**config.mk**
```make
export PLATFORM = asap7
export DESIGN_NAME = layer_sequencer
export DESIGN_NICKNAME = d
export VERILOG_FILES = /design/src/rtl/layer_sequencer.sv
export SDC_FILE = /design/constraint.sdc
export NUM_CORES = 1
export LEC_CHECK = 0
export ABC_CLOCK_PERIOD_IN_PS = 220
export BUFFER_PORTS_ARGS = -buffer_cell BUFx2_ASAP7_75t_R
export CAP_MARGIN = 20
export CORE_MARGIN = 2
export CORE_UTILIZATION = 30
export CORNER = BC
export CTS_BUF_LIST = BUFx8_ASAP7_75t_R
export CTS_CLUSTER_DIAMETER = 15
export CTS_CLUSTER_SIZE = 12
export DETAILED_ROUTE_END_ITERATION = 8
export GPL_ROUTABILITY_DRIVEN = 0
export PLACE_DENSITY_LB_ADDON = 0.08
export SYNTH_ARGS = -nofsm -noshare
export SYNTH_HDL_FRONTEND = slang
export SYNTH_SLANG_ARGS = --single-unit
```
**constraint.sdc**
```tcl
# times in ps, capacitances in fF
create_clock -name clk -period 220 [get_ports clk]
set_input_delay 22 -clock clk [delete_from_list [all_inputs] [get_ports clk]]
set_output_delay 22 -clock clk [all_outputs]
set_load 1 [all_outputs]
```
**src/rtl/layer_sequencer.sv**
```systemverilog
`default_nettype none
// ============================================================================
// Module      : layer_sequencer
// Description : Per-layer controller that drives the MAC neuron unit neuron by
//               neuron, applies the activation, fills the activation vector
//               and tracks a running argmax. Define LAYER_RELU_EN for a ReLU
//               activation; otherwise the activation is identity.
// Revision    : 1.0 - initial release
// ============================================================================
module layer_sequencer #(
    parameter int NUM_NEURONS   = 10,
    parameter int FP_TOTAL_BITS = 16,
    parameter int FP_FRAC_BITS  = 8,
    localparam int c_IDX_W      = (NUM_NEURONS > 1) ? $clog2(NUM_NEURONS) : 1
) (
    input  logic                            clk,
    input  logic                            reset,
    input  logic                            layer_start,
    output logic                            mac_start,
    output logic [c_IDX_W-1:0]              neuron_idx,
    input  logic                            mac_done,
    input  logic signed [FP_TOTAL_BITS-1:0] mac_result,
    output logic signed [FP_TOTAL_BITS-1:0] act_out [NUM_NEURONS],
    output logic                            busy,
    output logic                            layer_done,
    output logic [c_IDX_W-1:0]              argmax_idx,
    output logic signed [FP_TOTAL_BITS-1:0] argmax_val
);

    localparam int                 c_INT_BITS = FP_TOTAL_BITS - FP_FRAC_BITS;
    localparam int                 c_SIGN_BIT = c_INT_BITS + FP_FRAC_BITS - 1;
    localparam logic [c_IDX_W-1:0] c_LAST_IDX = c_IDX_W'(NUM_NEURONS - 1);
    localparam logic [c_IDX_W-1:0] c_IDX_ONE  = c_IDX_W'(1);

    typedef enum logic [2:0] {
        S_IDLE      = 3'd0,
        S_ISSUE     = 3'd1,
        S_WAIT_DONE = 3'd2,
        S_CAPTURE   = 3'd3,
        S_FINISH    = 3'd4
    } state_t;

    state_t r_state;
    state_t w_state_nxt;

    logic [c_IDX_W-1:0]              r_neuron_idx;
    logic [c_IDX_W-1:0]              r_argmax_idx;
    logic signed [FP_TOTAL_BITS-1:0] r_argmax_val;
    logic signed [FP_TOTAL_BITS-1:0] r_act [NUM_NEURONS];

    logic                            w_start_acc;
    logic                            w_capture;
    logic                            w_last;
    logic signed [FP_TOTAL_BITS-1:0] w_act;
    logic [FP_TOTAL_BITS-1:0]        w_act_ob;
    logic [FP_TOTAL_BITS-1:0]        w_best_ob;
    logic                            w_gt;

    // ------------------------------------------------------------------------
    // Control FSM
    // ------------------------------------------------------------------------
    always_ff @(posedge clk) begin
        if (reset) begin
            r_state <= S_IDLE;
        end else begin
            r_state <= w_state_nxt;
        end
    end

    always_comb begin
        w_state_nxt = r_state;
        mac_start   = 1'b0;
        layer_done  = 1'b0;
        busy        = 1'b1;
        case (r_state)
            S_IDLE: begin
                busy = 1'b0;
                if (layer_start) begin
                    w_state_nxt = S_ISSUE;
                end
            end
            S_ISSUE: begin
                mac_start   = 1'b1;
                w_state_nxt = S_WAIT_DONE;
            end
            S_WAIT_DONE: begin
                if (mac_done) begin
                    w_state_nxt = S_CAPTURE;
                end
            end
            S_CAPTURE: begin
                w_state_nxt = w_last ? S_FINISH : S_ISSUE;
            end
            S_FINISH: begin
                layer_done  = 1'b1;
                w_state_nxt = S_IDLE;
            end
            default: begin
                busy        = 1'b0;
                w_state_nxt = S_IDLE;
            end
        endcase
    end

    assign w_start_acc = (r_state == S_IDLE) && layer_start;
    assign w_capture   = (r_state == S_CAPTURE);
    assign w_last      = (r_neuron_idx == c_LAST_IDX);

    // ------------------------------------------------------------------------
    // Activation
    // ------------------------------------------------------------------------
`ifdef LAYER_RELU_EN
    assign w_act = mac_result[c_SIGN_BIT] ? '0 : mac_result;
`else
    assign w_act = mac_result;
`endif

    // Offset-binary form turns the signed compare into an unsigned one.
    assign w_act_ob  = {~w_act[c_SIGN_BIT], w_act[c_SIGN_BIT-1:0]};
    assign w_best_ob = {~r_argmax_val[c_SIGN_BIT], r_argmax_val[c_SIGN_BIT-1:0]};
    assign w_gt      = (w_act_ob > w_best_ob);

    // ------------------------------------------------------------------------
    // Neuron index and argmax tracker
    // ------------------------------------------------------------------------
    always_ff @(posedge clk) begin
        if (reset || w_start_acc) begin
            r_neuron_idx <= '0;
        end else if (w_capture && !w_last) begin
            r_neuron_idx <= r_neuron_idx + c_IDX_ONE;
        end
    end

    // Neuron 0 seeds the tracker; strict compare keeps the lower index on ties.
    always_ff @(posedge clk) begin
        if (reset || w_start_acc) begin
            r_argmax_idx <= '0;
            r_argmax_val <= '0;
        end else if (w_capture && ((r_neuron_idx == '0) || w_gt)) begin
            r_argmax_idx <= r_neuron_idx;
            r_argmax_val <= w_act;
        end
    end

    // ------------------------------------------------------------------------
    // Activation vector
    // ------------------------------------------------------------------------
    for (genvar i = 0; i < NUM_NEURONS; i++) begin : g_act
        always_ff @(posedge clk) begin
            if (reset) begin
                r_act[i] <= '0;
            end else if (w_capture && (r_neuron_idx == c_IDX_W'(i))) begin
                r_act[i] <= w_act;
            end
        end
        assign act_out[i] = r_act[i];
    end

    assign neuron_idx = r_neuron_idx;
    assign argmax_idx = r_argmax_idx;
    assign argmax_val = r_argmax_val;

endmodule
`default_nettype wire

```
==> results of run 1 <==
-- per-stage QoR --
step / std cells / area (um2) / total power (uW) / setup slack [ps] / hold WS, ps
final: 1286 / 144.8 / 2452 / 5.566 / 4.199
after global routing: 1286 / 144.8 / 2510 / 0.1631 / 0.7219
after CTS: 1285 / 144.7 / 2468 / 0.8358 / 0.2445
after detailed placement: 1253 / 140.2 / 1565 / 7.442 / 42.60
after global placement: 1253 / 140.2 / 1566 / 7.952 / 42.55
after floorplan: 914 / 122.3 / 1499 / 3.786 / 40.67
-- worst max-delay path, stage by stage, from the launching register on --
cell and delay [ps]:
DFFHQNx1 50, XOR2x2 33, AND4x1 23, OAI21x1 7, OA211x2 29, AO21x2 24, BUFx3 21, AOI221x1 13
-- cells in the mapped netlist, drive strengths merged (2+ instances only) --
master	number	area (um2)
OR4	3	0.3062
AND5	4	0.9914
AND4	3	0.3062
BUF	83	8.471
OAI21	147	17.15
OA211	5	0.5832
NAND2	6	0.5249
INV	204	8.952
OA21	149	15.21
AND2	8	0.6998
AOI221	20	4.082
NOR2	2	0.1750
DFFHQN	187	54.53
OR3	12	1.064
AND3	29	2.537
AO22	18	2.362
AO21	8	0.7144
OR2	6	0.5249
XNOR2	2	0.3208
XOR2	13	2.114
-- where the power goes --
group	switching [uW]	internal, uW	leakage (uW)	total, uW
clock	469	465	0.00367	934
sequential	10.7	1300	0.0308	1310
combinational	122	83.0	0.0646	205
-- cells by family after synthesis --
kind of cell	Yosys count	synth area share
flip-flops	187	0.4459
AO/OA/AOI/OAI	351	0.3324
XOR/XNOR	15	0.01991
buffers and inverters	287	0.1425
adder cells (fa/ha/maj)	1	0.001073
AND/OR/NAND/NOR	73	0.05830
-- layer usage --
layer	track usage	part of all wire
M2	0.1625	0.43
M3	0.1383	0.46
M4	0.03241	0.079
M5	0.01855	0.037
M6	0	0
M7	0	0
-- flip-flops by register name (all words and copies together), names as in the netlist --
signal      count
r_state         3
r_act         160
neuron_idx      4
argmax_val     16
argmax_idx      4
-- area by class of cell --
type                            instances  share of cell area
Multi-Input combinational cell        440              0.3478
Clock inverter                          9            0.003828
Timing Repair Buffer                  276              0.1534
Tap cell                              148             0.02981
Clock buffer                           22             0.02659
Inverter                              204             0.06185
Sequential cell                       187              0.3767
-- worst max-delay path by stage --
stage                   startpoint        endpoint
floorplan               r_state[2]    r_act[7][10]
global placement    argmax_val[15]   argmax_idx[0]
detailed placement  argmax_val[15]   argmax_val[8]
CTS                 argmax_val[15]   argmax_val[6]
global route        argmax_val[10]  argmax_val[15]
finish              argmax_val[10]  argmax_val[15]
-- what timing repair did --
item	4_1_cts	5_1_grt
endpoints found under the hold margin	2	0
endpoints found under the setup margin	0	19
hold buffers	1	0
resized for setup	0	1
==> impl_results.md, run 1 <==
* Vias/cell at 6.711
* Slew @ Worst Pin at 185.4 ps
* Core box area at 401.4 um2
* Cell variety after synth at 35
* Syn nets at between 900 and 1000
* Hold Path Class: in -> reg
* Status: finished clean
* Die height at 24.19 um
* H-Tree Depth at 4
* Area of the multi-input gates at approximately 50 um2
* Area growth syn-to-layout at 18.36%
* Largest net degree at the start of global routing at 87
* Clk Latency, worst-skew pair at 51 ps
* Sequential Area at 54.53 um2
* Share of layout cells above drive strength 1 at 0.4341
* WHS Endpoint: r_act[2][6]
* Grt ovf at 0
* Max cap viols at 0
* Total wire length at 3556 um
* Diodes inserted at 0
* Worst vdd ir at 4.667 mV
* Fmax at between 4000 and 5000 MHz
* DIE AREA at 585.2 um2
* P_leak at 0.09914 uW
* CTS clock-pin slew for the worst setup and hold paths at 15 ps
* Cells on Worst Hold Path at 3
* Synthesized area at 122.3 um2
* Crit. End Element: flip-flop
* Most common cell after layout, fill and taps aside: BUFx2
* RSZ-0062 raised after global routing: no
* Vias in the first global route at between 7000 and 8000
* Post-layout util at 0.3607
* Crit path max fanout at 6
* FF-to-FF path depth at 7
* # fillers at just over 2000
* Nets@finish at between 1000 and 1500
* Reg2reg start: argmax_val[10]
* # port buffers at 206
* CP arrival at approximately 250 ps
* Clock sinks at 187
* Mean Syn Cell Area at 0.1338 um2
* Drc violations at 0
* CTS tree: built
* Antenna Nets Post-Route at 0
* Final period util at 0.9747
* Commonest cells after routing, fill and taps aside: 206 x BUFx2, 205 x INVx1, 187 x DFFHQNx1, 149 x OA21x2, 147 x OAI21x1
* Die X at about 24 um
* Tmin final at about 210 ps
* Critical Path RT at 257 ps
* Wl on M2 at approximately 1500 um
* Yosys reg bits at about 190
* # setup viols final at 0
* First-pass GRT wire length at 5048 um
* Syn. warnings at 1
* WL per Instance at between 2 and 3 um
* Hold Crit Start: reset
* Core Rows at 74
* Post-CTS Setup Bufs at 0
* Final Skew at ~3.6 ps
* Wire length on M3 at 1631 um
* CP Class: reg -> reg
* Worst R2R End: argmax_val[15]
* WL M4 at 281 um
* R2R Setup Slk at 6 ps
* Crit path launch type: flip-flop
* Post-Syn Instances at 914
* Asr flop ratio synth at 0
* First-pass DRT Iterations at 2
* All-Layer GR Usage at 0.07200
* Pins Over Slew Limit at 0
* Clk buf depth at 2
* CTS Buf Count at 17
* Routed via count at 8630
* Hold Fails Final Rpt at 0
* Dominant synthesized flop cell: DFFHQNx1
* Rel. slew slack at 0.4208
* Initial Util at 0.3047
* 1st-iter DRT viols at between 100 and 150
* Setup TNS Final at 0 ps
* Root buffer cell: BUFx8
* Power per cell area at between 15000 and 20000 nW/um2
* HPWL after detailed placement at 2578 um
* Sequential area share after synthesis at 0.4459
* IO Count at 207
No activity file was read; power rests on OpenSTA's default activity.
==> inputs of run 2 (changes only) <==
Settings changed: ABC_AREA set to 1.
==> run 2 against run 1 <==
Clock power is 2% lower. Final area is 3.5% lower. Global-route usage is 0.54 points higher. Power hardly changed. Sequential share of layout area is 1.4 points higher. Maximum frequency is 1.6% higher. Cell count is 4.1% lower. Area after synthesis is 6.5% lower. Critical path depth is 1 lower. Critical endpoint is now r_act[5][10].
==> impl_results.md, run 2 <==
* Status: finished clean
* CP arrival at 247 ps (-4 ps)
* Diodes inserted at 0 (unchanged)
* Fmax at 4736 MHz (+1.6%)
* Die X at 23.52 um (-2.8%)
* CP Class: reg -> reg
* Slew @ Worst Pin at 82.46 ps (-102.9 ps)
* Area share of the largest cell type after synthesis at 0.4769 (+0.03104)
* First-pass DRT Iterations at 4 (+2)
* Post-layout util at 0.3748 (+0.01419)
* Area leader, netlist: DFFHQNx1
* Largest family of logic cells by synthesized area: compound AO/OA/AOI/OAI gates
* Post-synthesis adder-cell area fraction at 0 (-0.001073)
* First-pass GRT wire length at 5154 um (+2.1%)
* Commonest cells after routing, fill and taps aside: 222 x INVx1, 212 x BUFx2, 187 x DFFHQNx1, 112 x AO32x1, 54 x BUFx3
* Yosys reg bits at 187 (unchanged)
* Rel. slew slack at 0.7423 (+0.3215)
* H-Tree Depth at 4 (unchanged)
* Share of layout cells above drive strength 1 at 0.3300 (-0.1041)
* Clock sinks at 187 (unchanged)
* Register share of total power at 0.529 (-0.006)
* Top-count cell post-synth: INVx1
* DIE AREA at 553.3 um2 (-5.4%)
* HPWL after detailed placement at 2663 um (+3.3%)
* Largest net degree at the start of global routing at 29 (-67%)
* CP top delay family: simple AND/OR/NAND/NOR gates
* Setup TNS Final at 0 ps (unchanged)
* CP max-delay cell: OR5x1
* Syn. warnings at 1 (unchanged)
* Total wire length at 3602 um (+1.3%)
* Worst vdd ir at 6.368 mV (+36%)
* Hold Path Class: in -> reg
* Synthesized area at 114.3 um2 (-6.5%)
* Final period util at 0.9598 (-0.01492)
* Max cap viols at 0 (unchanged)
* CTS tree: built
* CTS Buf Count at 17 (unchanged)
* Core Rows at 71 (-4.1%)
* Max incr delay on CP at 39 ps (-11 ps)
* Top reg by flops: r_act
* CTS clock-pin slew for the worst setup and hold paths at 16 ps (about the same)
* Vias/cell at 7.009 (+4.4%)
* Switch share at 0.2706 (+0.02492)
* Root buffer cell: BUFx8
* P_leak at 0.08862 uW (-11%)
* Core box area at 372.7 um2 (-7.1%)
* Drc violations at 0 (unchanged)
* Most common cell after layout, fill and taps aside: INVx1
* FF-to-FF path depth at 6 (-1)
* Pins Over Slew Limit at 0 (unchanged)
* Post-synthesis xor/xnor area fraction at 0.02946 (+0.009547)
* Final Skew at 5.617 ps (+2.057 ps)
* Die height at 23.52 um (-2.8%)
* Area growth syn-to-layout at 22.18%
* Hold Fails Final Rpt at 0 (unchanged)
* Post-synth top cells: 221 x INVx1, 187 x DFFHQNx1, 112 x AO32x1
* Compound-gate portion of the synthesized area at 0.2559 (-0.07645)
* Int Pwr at 1788 uW (-3.3%)
* CP Depth at 6 (-1)
* RSZ-0062 raised after global routing: no
* Dominant synthesized flop cell: DFFHQNx1
* Simple-gate share of the synthesized area at 0.09806 (+0.03976)
* Grt ovf at 0 (unchanged)
* Vias in the first global route at 7691 (+0.37%)
* Post-CTS Setup Bufs at 0 (unchanged)
* Largest cells by area after synthesis: DFFHQNx1 48%, AO32x1 11%, INVx1 8.5%
* Crit path max fanout at 16 (+10)
* Cells on Worst Hold Path at 3 (unchanged)
* Critical path cell sequence: INVx1 > AND3x1 > NAND2x2 > OR5x1 > BUFx3 > OAI22x1
* Routed via count at 8642 (+0.14%)
* Nets@finish at 1098 (-4.2%)
* Clock Power Share at 0.373 (-0.008)
* Mean Syn Cell Area at 0.1355 um2 (+1.2%)
* Asr flop ratio synth at 0 (unchanged)
* Comb pwr share at 0.098 (+0.014)
* Sequential area share after synthesis at 0.4769 (+0.03104)
* Buf+Inv Stages, Crit Path at 2 (+1)
* Post-Syn Instances at 844 (-7.7%)
* IO Count at 207 (unchanged)
* Clk buf depth at 2 (unchanged)
* Initial Util at 0.3068 (+0.002098)
* # port buffers at 206 (unchanged)
* Crit. End Element: flip-flop
* WL per Instance at 2.921 um (+5.6%)
* All-Layer GR Usage at 0.07744 (+0.005443)
* Critical Path RT at 256 ps (about the same)
* Crit path launch type: flip-flop
* Clk Latency, worst-skew pair at 52 ps (about the same)
* Power per cell area at 17550 nW/um2 (+3.6%)
* Max reg flops at 160 (unchanged)
* P_sw at 663.4 uW (+10%)
* Tmin final at 211.2 ps (-3.281 ps)
* 1st-iter DRT viols at 176 (+39%)
* # setup viols final at 0 (unchanged)
* Cell variety after synth at 30 (-14%)
* Syn nets at 864 (-7.5%)
* Antenna Nets Post-Route at 0 (unchanged)
[run 2: changes by cell type after synthesis, sizes merged, moves of 29 or more]
| cell | before | now |
|---|---|---|
| OA21 | 149 | 3 |
| AO32 | 0 | 112 |
| NAND2 | 6 | 35 |
| OAI21 | 147 | 30 |
| AOI21 | 1 | 40 |
| OAI22 | 0 | 48 |
[run 2: area by class of cell]
| cell class | instances | area, um2 |
|---|---|---|
| inverter | 225 | 9.929 |
| clock buffer | 18 | 3.149 |
| clock inverter | 14 | 1.604 |
| multi-input combinational | 365 | 43.84 |
| fill | 1955 | 233.0 |
| tap | 142 | 4.141 |
| timing repair buffer | 282 | 22.50 |
| sequential | 187 | 54.53 |
[run 2: power by group through the flow]
stage	Clock (uW)	Combinational, uW	Sequential (uW)
floorplan	0	171	1340
global placement	0	239	1340
detailed placement	0	239	1340
CTS	935	245	1300
global route	973	254	1300
finish	915	240	1300
[run 2: worst min-delay path: cells and delay by family]
kind	cells	cell delay (ps)
buffers and inverters	2	33
AO/OA/AOI/OAI	1	9
[run 2: final timing paths]
| check | startpoint | endpoint | slack, ps |
|---|---|---|---|
| hold reg to reg | r_act[4][1] | r_act[4][1] | 34 |
| setup reg to reg | r_state[1] | r_act[5][10] | 9 |
| setup / recovery | r_state[1] | r_act[5][10] | 9 |
| hold / removal | mac_result[2] | r_act[6][2] | 3 |
[run 2: per-layer routing]
layer	wire length [um]	track usage
M3	1594	0.1431
M4	373	0.04050
M5	135	0.02168
M6	0	0
M2	1499	0.1754
M7	0	0
[run 2: cell families after synthesis]
family,Yosys count
AND/OR/NAND/NOR,104
AO/OA/AOI/OAI,240
flip-flops,187
buffers and inverters,292
XOR/XNOR,21
[run 2: what timing repair did]
item,CTS,global route
hold endpoints to repair,6,0
setup endpoints to repair,1,1
gates resized for setup,2,1
hold buffers,6,0
gates cloned,1,0
[run 2: through the flow]
| step | cell area, um2 | setup WS [ps] | power [uW] | hold slack, ps | std cells |
|---|---|---|---|---|---|
| finish | 139.7 | 8.848 | 2451 | 3.366 | 1233 |
| detailed placement | 134.3 | 5.868 | 1581 | 34.54 | 1194 |
| global placement | 134.3 | 6.773 | 1581 | 34.13 | 1194 |
| CTS | 139.7 | 3.144 | 2476 | 0.7448 | 1233 |
| global route | 139.7 | 0.3096 | 2522 | 0.3368 | 1233 |
| floorplan | 114.3 | 12.93 | 1514 | 32.82 | 844 |
==> inputs of run 3 (changes only) <==
Settings changed: CTS_BUF_LIST BUFx8_ASAP7_75t_R to unset.
==> run 3 against run 2 <==
Combinational power rose by 5%. Non-clock buffer count rose by 24. Core utilization rose by 1.1 points. Critical path type unchanged. Power rose by 15%. Final area rose by 2.8%. Critical path depth rose by 1. Worst hold slack improved by 1.7 ps. Clock-buffer cell count rose by 7. Largest power group unchanged. Global-route usage barely moved. Die area did not move.
==> impl_results.md, run 3 (synthesis gave the netlist of run 2 again) <==
* Hold Crit Start: mac_result[3]
* Diodes inserted at 0 (unchanged)
* Cells on Worst Hold Path at 4 (+1)
* CP max-delay cell: OR5x1
* FF-to-FF path depth at 7 (+1)
* Vias in the first global route at 7794 (+1.3%)
* Clock sinks at 187 (unchanged)
* Core box area at 372.7 um2 (unchanged)
* Total wire length at 3624 um (+0.61%)
* Tmin final at 212.2 ps (+1.076 ps)
* CP Class: reg -> reg
* P_sw at 684.3 uW (+3.1%)
* Worst vdd ir at 7.698 mV (+21%)
* # port buffers at 206 (unchanged)
* Worst R2R End: r_act[5][10]
* Switch share at 0.2425 (-0.02813)
* CTS Buf Count at 17 (unchanged)
* Fin cells at 1257 (+1.9%)
* Nets@finish at 1122 (+2.2%)
* CP arrival at 262 ps (+14 ps)
* Hold Path Class: in -> reg
* # setup viols final at 0 (unchanged)
* P_leak at 0.09249 uW (+4.4%)
* IO Count at 207 (unchanged)
* Slew @ Worst Pin at 83.52 ps (+1.057 ps)
* Root buffer cell: BUFx4
* DIE AREA at 553.3 um2 (unchanged)
* First-pass DRT Iterations at 4 (unchanged)
* Max reg flops at 160 (unchanged)
* CP top delay family: simple AND/OR/NAND/NOR gates
* Hold Fails Final Rpt at 0 (unchanged)
* Largest net degree at the start of global routing at 29 (unchanged)
* CTS tree: built
* Int Pwr at 2137 uW (+20%)
* Max cap viols at 0 (unchanged)
* Grt ovf at 0 (unchanged)
* 1st-iter DRT viols at 168 (-4.5%)
* Area growth syn-to-layout at 25.66%
* Antenna Nets Post-Route at 0 (unchanged)
* Crit path launch type: flip-flop
* Core Rows at 71 (unchanged)
* Status: finished clean
* Commonest cells after routing, fill and taps aside: 234 x BUFx2, 220 x INVx1, 187 x DFFHQNx1, 112 x AO32x1, 57 x BUFx3
* WL per Instance at 2.883 um (-1.3%)
* WHS Endpoint: r_act[6][3]
* CTS clock-pin slew for the worst setup and hold paths at 16 ps (about the same)
* H-Tree Depth at 4 (unchanged)
* Rel. slew slack at 0.7390 (-0.003303)
* Critical path cell sequence: INVx1 > AND3x4 > BUFx3 > NAND2x2 > OR5x1 > BUFx4f > OAI22x1
* HPWL after detailed placement at 2663 um (unchanged)
* Crit path max fanout at 16 (unchanged)
* Reg2reg start: r_state[1]
* Final period util at 0.9647 (+0.004891)
* First-pass GRT wire length at 5181 um (+0.52%)
* Vias/cell at 7.031 (+0.32%)
* Buf+Inv Stages, Crit Path at 3 (+1)
* Clk buf depth at 2 (unchanged)
* DP Cell Count at 1194 (unchanged)
* Clk Latency, worst-skew pair at 66 ps (+14 ps)
* Setup TNS Final at 0 ps (unchanged)
* Register share of total power at 0.460 (-0.069)
* Fmax at 4712 MHz (-0.51%)
* Top reg by flops: r_act
* Critical Path RT at 270 ps (+13 ps)
* Most common cell after layout, fill and taps aside: BUFx2
* Die X at 23.52 um (unchanged)
* All-Layer GR Usage at 0.07759 (+0.0001475)
* Drc violations at 0 (unchanged)
* Share of layout cells above drive strength 1 at 0.3471 (+0.01711)
* Crit path from: r_state[1]
* # fillers at 1959 (+0.20%)
* Die height at 23.52 um (unchanged)
* Clock Power Share at 0.451 (+0.078)
* Power per cell area at 19640 nW/um2 (+12%)
* R2R Setup Slk at 8 ps (about the same)
* Max incr delay on CP at 40 ps (about the same)
* Pins Over Slew Limit at 0 (unchanged)
* Final Skew at 6.129 ps (+0.5126 ps)
* Crit. End Element: flip-flop
* Routed via count at 8838 (+2.3%)
* Comb pwr share at 0.090 (-0.008)
* RSZ-0062 raised after global routing: no
* Initial Util at 0.3068 (unchanged)
## run 3: cell count changes in the layout (fill, tap and decap cells not counted), moves of 2 or more
cell    delta
INVx4      -4
INVx1      -2
BUFx24     +4
BUFx4f     +2
BUFx3      +3
BUFx8     -18
BUFx10    +15
BUFx2     +22
## run 3: metal layers
metal,routed length (um),vias to the layer above,global-route usage
M1,-,3327,-
M2,1514,4880,0.1760
M3,1613,510,0.1440
M4,366,121,0.03981
M5,129,0,0.02139
M6,0,0,0
M7,0,-,0
## run 3: cell type report
class                   instances  area (um2)  area share
clock buffers                  25       5.613     0.03907
clock inverters                 7       1.108    0.007713
inverters                     225       9.929     0.06911
multi-input cells             365       43.96      0.3060
flip-flops and latches        187       54.53      0.3795
well taps                     142       4.141     0.02882
repair buffers                306       24.39      0.1698
## run 3: power groups by stage
stage                     combinational, uW  sequential, uW  clock [uW]
after floorplan                         171            1340           0
after global placement                  239            1340           0
after detailed placement                239            1340           0
after CTS                               254            1300        1290
after global routing                    266            1300        1330
final                                   253            1300        1270
## run 3: how the worst max path moves through the flow
| stage | to | slack, ps | cells past startpoint |
|---|---|---|---|
| 5_1_grt | argmax_val[9] | 1 | 11 |
| 6_report | r_act[5][10] | 8 | 7 |
| 2_1_floorplan | r_act[4][10] | 13 | 9 |
| 3_3_place_gp | argmax_val[4] | 7 | 7 |
| 4_1_cts | busy | 1 | 5 |
| 3_5_place_dp | argmax_val[5] | 6 | 7 |
## run 3: stage by stage
step / hold WS (ps) / utilization / area, um2 / power, uW / setup slack (ps)
after detailed placement: 34.54 / 0.3604 / 134.3 / 1581 / 5.868
final: 5.106 / 0.3855 / 143.7 / 2822 / 7.772
after global placement: 34.13 / 0.3604 / 134.3 / 1581 / 6.773
after floorplan: 32.82 / - / 114.3 / 1514 / 12.93
after global routing: 1.736 / 0.3855 / 143.7 / 2891 / 1.201
after CTS: 2.374 / 0.3847 / 143.4 / 2845 / 1.232
## run 3: timing repair
item | in CTS | in global routing
gates resized for setup | 5 | 2
setup buffers | 1 | 3
endpoints found under the setup margin | 1 | 10
pin swaps | 1 | 1
cloned | 1 | 0
hold buffers | 26 | 0
hold endpoints to repair | 105 | 0
## run 3: worst register-to-register path, stage by stage (launching register included)
cell      delay (ps)
DFFHQNx1          38
INVx1             12
AND3x4            23
BUFx3             16
NAND2x2            9
OR5x1             40
BUFx4f            30
OAI22x1           30
